==> config.mk <==
export PLATFORM = ihp-sg13g2
export DESIGN_NAME = fifo_rd_stream
export DESIGN_NICKNAME = d
export VERILOG_FILES = /design/src/rtl/fifo_rd_stream.sv
export SDC_FILE = /design/constraint.sdc
export NUM_CORES = 1
export LEC_CHECK = 0
export ABC_AREA = 1
export BUFFER_PORTS_ARGS = -buffer_cell sg13g2_buf_2
export CORE_ASPECT_RATIO = 0.9
export CORE_MARGIN = 20
export CORE_UTILIZATION = 48
export CTS_CLUSTER_SIZE = 7
export DETAILED_ROUTE_END_ITERATION = 7
export HOLD_SLACK_MARGIN = 0.03
export MAX_ROUTING_LAYER = Metal4
export PLACE_DENSITY_LB_ADDON = 0.15
export SETUP_SLACK_MARGIN = 0.15
export SLEW_MARGIN = 20
export SYNTH_ARGS = -nofsm -noshare
export SYNTH_HDL_FRONTEND = slang
export SYNTH_SLANG_ARGS = --single-unit
==> constraint.sdc <==
create_clock -name rclk -period 1.3 [get_ports rclk]
set_clock_uncertainty 0.05 [all_clocks]
set_input_delay 0.13 -clock rclk [delete_from_list [all_inputs] [get_ports rclk]]
set_output_delay 0.13 -clock rclk [all_outputs]
set_load 0.01 [all_outputs]
==> src/rtl/fifo_rd_stream.sv <==
// fifo_rd_stream: drains a show-ahead async FIFO into a registered valid/ready stream with a 2-entry skid buffer
module fifo_rd_stream #(
    parameter int DSIZE = 8,
    parameter int CNT_W = 16
) (
    input  logic             rclk,
    input  logic             rrst_n,
    input  logic             rempty,
    input  logic [DSIZE-1:0] rdata,
    output logic             rinc,
    output logic             out_valid,
    input  logic             out_ready,
    output logic [DSIZE-1:0] out_data,
    output logic [1:0]       level,
    input  logic             clr_cnt,
    output logic [CNT_W-1:0] xfer_cnt
);
    logic [1:0]       cnt_q, cnt_d;
    logic [DSIZE-1:0] data0_q, data0_d, data1_q, data1_d;
    logic [CNT_W-1:0] xfer_q, xfer_d;
    logic             run_q;
    logic             fetch, pop;
    assign fetch     = run_q & ~rempty & (cnt_q != 2'd2);
    assign pop       = out_valid & out_ready;
    assign rinc      = fetch;
    assign out_valid = cnt_q != 2'd0;
    assign out_data  = data0_q;
    assign level     = cnt_q;
    assign xfer_cnt  = xfer_q;
    // buffer occupancy: data0 is the head, data1 the skid slot filled only when the head is stalled
    always_comb begin
        cnt_d   = cnt_q;
        data0_d = data0_q;
        data1_d = data1_q;
        case (cnt_q)
            2'd0: if (fetch) begin
                data0_d = rdata;
                cnt_d   = 2'd1;
            end
            2'd1: if (fetch && pop) begin
                data0_d = rdata;
            end else if (fetch) begin
                data1_d = rdata;
                cnt_d   = 2'd2;
            end else if (pop) begin
                cnt_d = 2'd0;
            end
            2'd2: if (pop) begin
                data0_d = data1_q;
                cnt_d   = 2'd1;
            end
            default: cnt_d = 2'd0;
        endcase
        xfer_d = clr_cnt ? '0 : pop ? xfer_q + CNT_W'(1) : xfer_q;
    end
    // state registers; run holds fetching off until the first edge after reset release
    always_ff @(posedge rclk or negedge rrst_n) begin
        if (!rrst_n) begin
            cnt_q   <= 2'd0;
            data0_q <= '0;
            data1_q <= '0;
            xfer_q  <= '0;
            run_q   <= 1'b0;
        end else begin
            cnt_q   <= cnt_d;
            data0_q <= data0_d;
            data1_q <= data1_d;
            xfer_q  <= xfer_d;
            run_q   <= 1'b1;
        end
    end
endmodule

==> results by group, run 1 <==
Status
  – Outcome: finished, final reports clean

Timing
  – Setup ws final: between 15 and 20 ps
  – Hold Fails Final Rpt: 0
  – Actual slew at the worst max-slew pin: ~230 ps
  – Fin crit share: 0.988
  – Min Tclk post-route: 1280 ps
  – Final TNS setup: 0 ps
  – Max-fanout violation count: 0
  – Max-slew violations: 0
  – Final setup fails: 0
  – Fmax: around 0.78 GHz
  – Hold Slack: about 40 ps
  – Relative slew margins: 0.909
  – RSZ-0062 raised after global routing: true

Drt
  – Metal2 WL: about 2900 µm
  – Metal4 routed WL: 67 µm
  – DR pass1 iterations: 4
  – Vias: roughly 1,400
  – Final WL: around 5400 µm
  – Vias per cell: slightly above 5
  – WL Metal3: roughly 2400 µm
  – Drt wl/cell: ~19 µm
  – Post-route ant nets: 0
  – # DRC: 0
  – 1st-iter DRT viols: roughly 60

GRT
  – First-pass GRT wire length: between 8000 and 9000 µm
  – Vias in the first global route: 1,418
  – Pin count of the biggest net entering global routing: 9
  – GRT Metal4 Usage: 0
  – Metal2 usage: 0.141
  – Global route overflow: 0
  – Layer with the highest usage: Metal2
  – Initial antenna violation count: 0
  – Global-route usage over all layers: 0.0782
  – Metal3 Use GR: 0.0888

Power
  – Cell Pwr Density: slightly below 800 nW/µm²
  – Pleak: ~150 nW
  – Pwr Total: ~3 mW
  – Maximum vdd drop: around 4.8 mV

Worst setup path
  – Flop-to-flop setup slack: between 15 and 20 ps
  – Crit end category: register
  – R2R depth: 13
  – Critical Path End: xfer_cnt[8]
  – Req. time, crit path: around 1300 ps
  – FF-to-FF Start: xfer_cnt[0]
  – CP startpoint kind: register
  – Crit Path Class: reg2reg
  – CP Max Fanout: 3
  – Worst R2R End: xfer_cnt[8]
  – Worst EP arrival: approximately 1300 ps
  – Worst setup path startpoint: xfer_cnt[0]

Logic synthesis
  – Syn Area/Cell: 15.4 µm²
  – Post-synthesis register bit count: 35
  – Post-synthesis sequential area ratio: 0.575
  – Cells after Synth: approximately 190
  – Ys Warns: 1
  – Cell Area, Synth: ~3000 µm²
  – Synth cell types: 23
  – Synthesized Nets: just over 200

Floorplanning
  – Core outline area: just under 6000 µm²
  – Row cnt: 19
  – Initial core utilization: 0.503
  – Die X-Extent: roughly 120 µm
  – Die Span Y: 115 µm
  – TAP cells: 0
  – Die area: between 10,000 and 15,000 µm²
  – I/O pin cnt: between 40 and 50

Cells and area
  – Fillers: 307
  – Fin util: 0.648
  – Commonest non-fill, non-tap cell in the layout: buf_2
  – Final Non-Filler Cells: 282
  – Share of cells above drive strength 1: 0.280
  – Final non-filler cell area: about 3800 µm²
  – ANT cells: 0
  – Most frequent cells in the layout: 46 x buf_2, 35 x nor2_1, 31 x inv_1, 30 x dfrbpq_1, 29 x buf_1
  – # nets final: just under 300
  – Layout area overhead: 29.0%

Clock network
  – CTS Buf Count: 9
  – H-tree levels: 3
  – Maximum clock path buffer count: 2
  – Clk sinks: 35
  – Root buffer cell: buf_4
  – Worst-Skew Late Latency: 220 ps
  – CTS tree: built
  – Clock Pin Slew Worst Setup and Hold Paths: about 40 ps

Place
  – Placed Instances: 247
  – Placer congestion estimate: 0.630
  – Final HPWL from detailed placement: 4020 µm
  – I/O Buffers: 40
  – Pre-CTS setup slack: between 30 and 40 ps
  – Post-DP Area: roughly 3400 µm²

Flow run
  – MaxCap Viol Count: 0

Worst hold path
  – Min-Delay Path Class: in2reg
[worst min-delay path by stage]
stage                          start     endpoint  cells after the start  slack, ps
after global routing        rdata[3]   data1_q[3]                      3         30
after detailed placement  data1_q[7]   data1_q[7]                      2        230
after global placement    data1_q[3]   data1_q[3]                      2        230
after floorplan              clr_cnt  xfer_cnt[0]                      1        140
after CTS                   rdata[4]   data1_q[4]                      3         30
final                       rdata[3]   data1_q[3]                      3         40
[where the power goes]
part           switching [mW]  internal (mW)
sequential             0.0821           1.83
combinational           0.326          0.256
clock                   0.261          0.282
total                   0.670           2.36
[cells in the mapped netlist, drive strengths merged]
cell	instances	share of area
a22oi	1	0.0036
buf	5	0.012
nand3	7	0.021
dfrbpq	35	0.58
nand4	1	0.0037
nand2	19	0.047
nor3	18	0.060
inv	30	0.057
nor2b	3	0.010
tiehi	1	0.0024
nor2	41	0.10
o21ai	11	0.033
nand2b	2	0.0079
a21oi	17	0.052
and3	1	0.0043
and2	2	0.0061
[cell families (layout without fill, tap and decap cells)]
family | after synthesis | after routing | synth area share
AND/OR/NAND/NOR | 94 | 94 | 0.264
AO/OA/AOI/OAI | 29 | 29 | 0.0889
flip-flops | 35 | 35 | 0.575
other | 1 | 1 | 0.00243
buffers and inverters | 35 | 123 | 0.0694
[cell type report]
type / count / area (µm²) / area share
sequential: 35 / 1720 / 0.448
multi-input combinational: 123 / 1090 / 0.282
timing repair buffer: 77 / 679 / 0.176
inverter: 30 / 178 / 0.0462
clock buffer: 11 / 145 / 0.0378
clock inverter: 5 / 27.2 / 0.00708
tie: 1 / 7.26 / 0.00189
[worst max-delay path, cell delays in order, from the launching register on]
cell and delay (ps):
dfrbpq_2 190, nand2_2 60, nor3_2 60, nand4_1 160, nor2_2 90, buf_1 80, buf_1 60, buf_1 60
buf_1 60, buf_2 80, nand2_2 50, inv_2 40, nor2_2 30, nor3_1 80
[per-layer routing]
| layer | vias to the layer above | share of wire |
|---|---|---|
| Metal1 | 814 | - |
| Metal2 | 611 | 0.54 |
| Metal3 | 10 | 0.45 |
| Metal4 | 0 | 0.012 |
| Metal5 | - | 0 |
[timing repair]
action                                  in CTS  in global routing
pin swaps                                    5                 10
hold buffers                                 1                  3
resized for setup                            5                 11
endpoints found under the setup margin      11                 25
setup buffers                                7                  8
endpoints found under the hold margin        1                  8
[state kept, by name, summed over array words and instances (netlist names)]
register	flops
out_data	8
level	2
run_q	1
xfer_cnt	16
data1_q	8
Note: power is estimated with default switching activity, not from simulation.
==> run 2, diff against run 1 <==
--- a/config.mk
+++ b/config.mk
@@ -15,6 +15,7 @@
 export HOLD_SLACK_MARGIN = 0.03
 export MAX_ROUTING_LAYER = Metal4
 export PLACE_DENSITY_LB_ADDON = 0.15
+export REMOVE_ABC_BUFFERS = 1
 export SETUP_SLACK_MARGIN = 0.15
 export SLEW_MARGIN = 20
 export SYNTH_ARGS = -nofsm -noshare
==> constraint.sdc (replaced) <==
create_clock -name rclk -period 1.3 [get_ports rclk]
set_clock_uncertainty 0.05 [all_clocks]
set_input_delay 0.13 -clock rclk [delete_from_list [all_inputs] [get_ports rclk]]
set_output_delay 0.13 -clock rclk [all_outputs]
set_load 0.02 [all_outputs]
==> run 2 against run 1 <==
Hold slack about the same. Sequential power about the same. Global-route usage rose by 0.42 points. Routed wire length grew 2.2%. Cell area fell by 1.5%. Clock-buffer cell count down 2. Largest power group unchanged. Critical path depth down 4.
==> results by group, run 2 (synthesis results as in run 1) <==
Worst setup path
  – Delay-heaviest family, CP: simple AND/OR/NAND/NOR gates (unchanged)
  – Worst EP arrival: 1330 ps (about the same)
  – Crit path depth: 9 (was 13)
  – Crit Path Class: reg2reg (unchanged)
  – CP cell instances: nand2_2, nor3_2, nand4_1, nor2_2, nand3_1, nor3_2, nand3_1, nand2b_2, nor2b_2 (was nand2_2, nor3_2, nand4_1, nor2_2, buf_1, buf_1, buf_1, buf_1, buf_2, nand2_2, inv_2, nor2_2, nor3_1)
  – CP max stage cell: dfrbpq_1 (was dfrbpq_2)
  – Crit end category: register (unchanged)
  – CP startpoint kind: register (unchanged)
  – Slowest stage delay, CP: 190 ps (about the same)
  – R2R depth: 9 (was 13)
  – Req. time, crit path: 1360 ps (was 1340 ps)
  – WP buf/inv: 0 (was 6)
  – Flop-to-flop setup slack: 20 ps (about the same)
  – CP Max Fanout: 4 (was 3)

Timing
  – Final setup fails: 0 (unchanged)
  – Relative slew margins: 0.906 (was 0.909)
  – Hold Fails Final Rpt: 0 (unchanged)
  – Actual slew at the worst max-slew pin: 235 ps (was 228 ps)
  – Max-fanout violation count: 0 (unchanged)
  – Fmax: 0.784 GHz (was 0.779 GHz)
  – Max-slew violations: 0 (unchanged)
  – RSZ-0062 raised after global routing: true (unchanged)
  – Hold Slack: 39.9 ps (was 40.3 ps)
  – Fin crit share: 0.981 (was 0.988)
  – Min Tclk post-route: 1280 ps (about the same)

Cells and area
  – Layout area overhead: 27.0% (was 29.0%)
  – Most frequent cells in the layout: 45 x buf_2, 33 x nor2_1, 33 x dfrbpq_1, 31 x inv_1, 26 x buf_1 (was 46 x buf_2, 35 x nor2_1, 31 x inv_1, 30 x dfrbpq_1, 29 x buf_1)
  – # nets final: 286 (was 290)
  – Commonest non-fill, non-tap cell in the layout: buf_2 (unchanged)
  – ANT cells: 0 (unchanged)
  – Max reg flops: 16 (unchanged)
  – Share of cells above drive strength 1: 0.283 (was 0.280)
  – Final Non-Filler Cells: 276 (was 282)
  – Final non-filler cell area: 3790 µm² (was 3840 µm²)

Flow run
  – MaxCap Viol Count: 0 (unchanged)

Floorplanning
  – Core outline area: 5930 µm² (unchanged)
  – Die area: 14,100 µm² (unchanged)
  – I/O pin cnt: 41 (unchanged)
  – Die X-Extent: 123 µm (unchanged)
  – Row cnt: 19 (unchanged)
  – Die Span Y: 115 µm (unchanged)
  – Initial core utilization: 0.503 (unchanged)
  – TAP cells: 0 (unchanged)

Drt
  – Vias per cell: 5.16 (was 5.09)
  – 1st-iter DRT viols: 60 (was 61)
  – Drt wl/cell: 19.9 µm (was 19.0 µm)
  – Post-route ant nets: 0 (unchanged)
  – # DRC: 0 (unchanged)
  – Final WL: 5490 µm (was 5370 µm)
  – Vias: 1,425 (was 1,435)
  – DR pass1 iterations: 4 (unchanged)

Place
  – I/O Buffers: 40 (unchanged)
  – Placed Instances: 251 (was 247)
  – Placer congestion estimate: 0.648 (was 0.630)
  – Final HPWL from detailed placement: 4210 µm (was 4020 µm)
  – Post-DP Area: 3470 µm² (was 3450 µm²)

Clock network
  – CTS Buf Count: 9 (unchanged)
  – H-tree levels: 3 (unchanged)
  – Clk sinks: 35 (unchanged)
  – Worst-Skew Late Latency: 220 ps (about the same)
  – Clock Pin Slew Worst Setup and Hold Paths: 40 ps (about the same)
  – CTS tree: built (unchanged)
  – Maximum clock path buffer count: 2 (unchanged)
  – Root buffer cell: buf_4 (unchanged)

GRT
  – Global route overflow: 0 (unchanged)
  – Pin count of the biggest net entering global routing: 9 (unchanged)
  – Vias in the first global route: 1,541 (was 1,418)
  – First-pass GRT wire length: 8910 µm (was 8450 µm)
  – Global-route usage over all layers: 0.0824 (was 0.0782)
  – Initial antenna violation count: 0 (unchanged)

Status
  – Outcome: finished, final reports clean (unchanged)

Worst hold path
  – Hold Crit Depth: 2 (was 3)
  – Min-Delay Path Class: in2reg (unchanged)

Power
  – Maximum vdd drop: 5.02 mV (was 4.80 mV)
  – Cell Pwr Density: 808 nW/µm² (was 789 nW/µm²)
  – Pleak: 153 nW (was 151 nW)
  – Pwr Total: 3.06 mW (was 3.03 mW)
run 2: cell count changes in the layout (fill, tap and decap cells not counted), moves of 2 or more:
cell	delta
buf_1	-3
nor2_2	+2
dlygate4sd3_1	-2
dfrbpq_2	-3
nor2_1	-2
dfrbpq_1	+3
run 2: metrics by stage:
step,TNS (ps),utilization,setup WS (ps)
after floorplan,-1110,-,-112
after global placement,0,0.585,74.7
after detailed placement,0,0.585,11.9
after CTS,0,0.622,25.0
after global routing,-346,0.639,-93.4
final,0,0.639,24.7
run 2: worst paths after layout:
path                                   from           end
worst max-delay path            xfer_cnt[0]  xfer_cnt[15]
worst min-delay path              out_ready      level[1]
worst max register to register  xfer_cnt[0]  xfer_cnt[15]
worst min register to register   data1_q[7]    data1_q[7]
max in group asynchronous            rrst_n   out_data[4]
min in group asynchronous            rrst_n   xfer_cnt[6]
run 2: where the power goes:
| part | total, mW | switching [mW] | internal, mW |
|---|---|---|---|
| sequential | 1.91 | 0.0857 | 1.83 |
| combinational | 0.628 | 0.385 | 0.243 |
| clock | 0.519 | 0.254 | 0.265 |
| total | 3.06 | 0.725 | 2.33 |
run 2: timing repair:
action | 4_1_cts | 5_1_grt
gates resized for setup | 3 | 14
setup endpoints to repair | 8 | 25
hold buffers | 1 | 1
pin swaps | 5 | 7
setup buffers | 4 | 5
endpoints found under the hold margin | 6 | 1
run 2: final cells by class:
class	instances	area (µm²)
clock buffer	9	131
clock inverter	5	27.2
fill	321	2140
inverter	30	174
multi-input combinational	123	1100
sequential	35	1720
tie	1	7.26
timing repair buffer	73	630
run 2: per-layer routing:
| layer | global-route usage | wire length, µm | part of all wire | vias up |
|---|---|---|---|---|
| Metal3 | 0.0967 | 2580 | 0.47 | 12 |
| Metal1 | - | - | - | 807 |
| Metal2 | 0.143 | 2820 | 0.51 | 606 |
| Metal4 | 0.00142 | 87 | 0.016 | 0 |
| Metal5 | - | 0 | 0 | - |
==> run 3, diff against run 2 <==
--- a/config.mk
+++ b/config.mk
@@ -15,7 +15,6 @@
 export HOLD_SLACK_MARGIN = 0.03
 export MAX_ROUTING_LAYER = Metal4
 export PLACE_DENSITY_LB_ADDON = 0.15
-export REMOVE_ABC_BUFFERS = 1
 export SETUP_SLACK_MARGIN = 0.15
 export SLEW_MARGIN = 20
 export SYNTH_ARGS = -nofsm -noshare
==> run 3 against run 2 <==
Clock power increased by 3%. Hold slack improved by 6.8 ps. Sequential power about the same. Power increased by 0.43%. Critical endpoint unchanged. Highest routed layer unchanged.
==> results by group, run 3 (synthesis results as in run 1) <==
GRT
  – Metal2 usage: 0.126 (was 0.143)
  – GRT Metal4 Usage: 0 (was 0.00142)
  – Layer with the highest usage: Metal2 (unchanged)
  – First-pass GRT wire length: 8350 µm (was 8910 µm)
  – Global route overflow: 0 (unchanged)
  – Global-route usage over all layers: 0.0757 (was 0.0824)
  – Metal3 Use GR: 0.0938 (was 0.0967)
  – Pin count of the biggest net entering global routing: 9 (unchanged)
  – Vias in the first global route: 1,495 (was 1,541)
  – Initial antenna violation count: 0 (unchanged)

Place
  – Placer congestion estimate: 0.638 (was 0.648)
  – Placed Instances: 248 (was 251)
  – Final HPWL from detailed placement: 4010 µm (was 4210 µm)
  – I/O Buffers: 40 (unchanged)
  – Pre-CTS setup slack: -29.5 ps (was 11.9 ps)

Timing
  – Max-fanout violation count: 0 (unchanged)
  – Final setup fails: 0 (unchanged)
  – Min Tclk post-route: 1260 ps (was 1280 ps)
  – Fin crit share: 0.973 (was 0.981)
  – Setup ws final: 35.2 ps (was 24.7 ps)
  – Fmax: 0.791 GHz (was 0.784 GHz)
  – Actual slew at the worst max-slew pin: 231 ps (was 235 ps)
  – Relative slew margins: 0.908 (was 0.906)
  – Final TNS setup: 0 ps (unchanged)
  – Hold Fails Final Rpt: 0 (unchanged)
  – Hold Slack: 46.8 ps (was 39.9 ps)
  – Max-slew violations: 0 (unchanged)
  – RSZ-0062 raised after global routing: true (unchanged)

Power
  – Internal power: 2.36 mW (was 2.33 mW)
  – Maximum vdd drop: 7.19 mV (was 5.02 mV)
  – Sequential Power Share: 0.621 (was 0.625)
  – Switching share of total power: 0.231 (was 0.237)
  – Cell Pwr Density: 818 nW/µm² (was 808 nW/µm²)
  – Logic pwr share: 0.206 (was 0.205)
  – Clock power frac: 0.173 (was 0.170)
  – NetSw: 710 µW (was 725 µW)
  – Pleak: 154 nW (was 153 nW)

Worst setup path
  – CP Max Fanout: 4 (unchanged)
  – Crit Path Class: reg2reg (unchanged)
  – Worst EP arrival: 1320 ps (was 1330 ps)
  – Req. time, crit path: 1350 ps (was 1360 ps)
  – CP startpoint kind: register (unchanged)
  – Crit end category: register (unchanged)

Drt
  – Metal2 WL: 2660 µm (was 2820 µm)
  – Final WL: 5220 µm (was 5490 µm)
  – # DRC: 0 (unchanged)
  – Vias per cell: 5.11 (was 5.16)
  – 1st-iter DRT viols: 43 (was 60)
  – Vias: 1,399 (was 1,425)
  – Drt wl/cell: 19.0 µm (was 19.9 µm)
  – Post-route ant nets: 0 (unchanged)
  – DR pass1 iterations: 4 (unchanged)
  – Metal4 routed WL: 50 µm (was 87 µm)
  – WL Metal3: 2510 µm (was 2580 µm)

Cells and area
  – Commonest non-fill, non-tap cell in the layout: buf_2 (unchanged)
  – Final Non-Filler Cells: 274 (was 276)
  – Max reg flops: 16 (unchanged)
  – ANT cells: 0 (unchanged)
  – Fin util: 0.633 (was 0.639)
  – Most frequent cells in the layout: 44 x buf_2, 36 x nor2_1, 32 x inv_1, 31 x dfrbpq_1, 24 x buf_1 (was 45 x buf_2, 33 x nor2_1, 33 x dfrbpq_1, 31 x inv_1, 26 x buf_1)
  – Seq. cell area: 1720 µm² (about the same)
  – # nets final: 282 (was 286)
  – Fillers: 320 (was 321)
  – Share of cells above drive strength 1: 0.274 (was 0.283)
  – Layout area overhead: 26.0% (was 27.0%)
  – Area of the multi-input gates: 1080 µm² (was 1100 µm²)

Clock network
  – CTS Buf Count: 9 (unchanged)
  – Clk sinks: 35 (unchanged)
  – Worst-Skew Late Latency: 220 ps (about the same)
  – H-tree levels: 3 (unchanged)
  – Root buffer cell: buf_4 (unchanged)
  – Maximum clock path buffer count: 2 (unchanged)
  – CTS tree: built (unchanged)
  – Clock Pin Slew Worst Setup and Hold Paths: 40 ps (about the same)

Status
  – Outcome: finished, final reports clean (unchanged)

Worst hold path
  – Min-Delay Path Class: in2reg (unchanged)

Floorplanning
  – Die Span Y: 115 µm (unchanged)
  – Core outline area: 5930 µm² (unchanged)
  – Die area: 14,100 µm² (unchanged)
  – Row cnt: 19 (unchanged)
  – I/O pin cnt: 41 (unchanged)
  – Initial core utilization: 0.503 (unchanged)
  – TAP cells: 0 (unchanged)
  – Die X-Extent: 123 µm (unchanged)

Flow run
  – MaxCap Viol Count: 0 (unchanged)
## run 3: cell types whose count changed in the layout (fill, tap and decap cells not counted), moves of 2 or more
cell / change
buf_1: -2
dfrbpq_2: +2
nor2_1: +3
buf_4: +2
nor2_2: -3
dfrbpq_1: -2
## run 3: power by group through the flow
stage | combinational [mW] | clock (mW) | sequential [mW]
after floorplan | 0.282 | 0 | 2.00
final | 0.632 | 0.532 | 1.91
after CTS | 0.629 | 0.548 | 1.91
after global routing | 0.713 | 0.587 | 1.93
after detailed placement | 0.621 | 0 | 1.92
after global placement | 0.611 | 0 | 1.92
## run 3: timing repair
item	CTS	global route
pin swaps	6	3
setup endpoints to repair	12	15
endpoints found under the hold margin	0	1
hold buffers	0	1
gates resized for setup	4	5
setup buffers	8	1
## run 3: metal layers
layer   part of all wire  vias up
Metal2              0.51      592
Metal1                 -      797
Metal5                 0        -
Metal3              0.48       10
Metal4            0.0096        0
## run 3: through the flow
step                      instance area, µm²  total power [mW]
after floorplan                         3000              2.28
after global placement                  3470              2.53
after detailed placement                3470              2.54
after CTS                               3720              3.09
after global routing                    3760              3.23
final                                   3760              3.07
## run 3: critical path: stages, from the launching register on
cell      delay, ps
dfrbpq_2        190
nand2_2          60
nor3_2           70
nand4_1         160
nor2_2           90
nand3_1         120
nor3_2          140
nand3_1         140
nand2b_2         50
nor2b_2          90
## run 3: worst paths after layout
path,slack (ps),from,depth (start not counted),end
worst max-delay path,40,xfer_cnt[0],9,xfer_cnt[15]
worst min-delay path,50,rdata[7],3,data1_q[7]
worst max register to register,40,xfer_cnt[0],9,xfer_cnt[15]
worst min register to register,240,data1_q[3],2,data1_q[3]
max in group asynchronous,750,rrst_n,3,level[1]
min in group asynchronous,80,rrst_n,1,xfer_cnt[10]
## run 3: final cells by class
cell class | count | area share
Inverter | 30 | 0.0459
Sequential cell | 35 | 0.458
Clock inverter | 5 | 0.00725
Tie cell | 1 | 0.00193
Multi-Input combinational cell | 123 | 0.287
Clock buffer | 11 | 0.0386
Timing Repair Buffer | 69 | 0.161
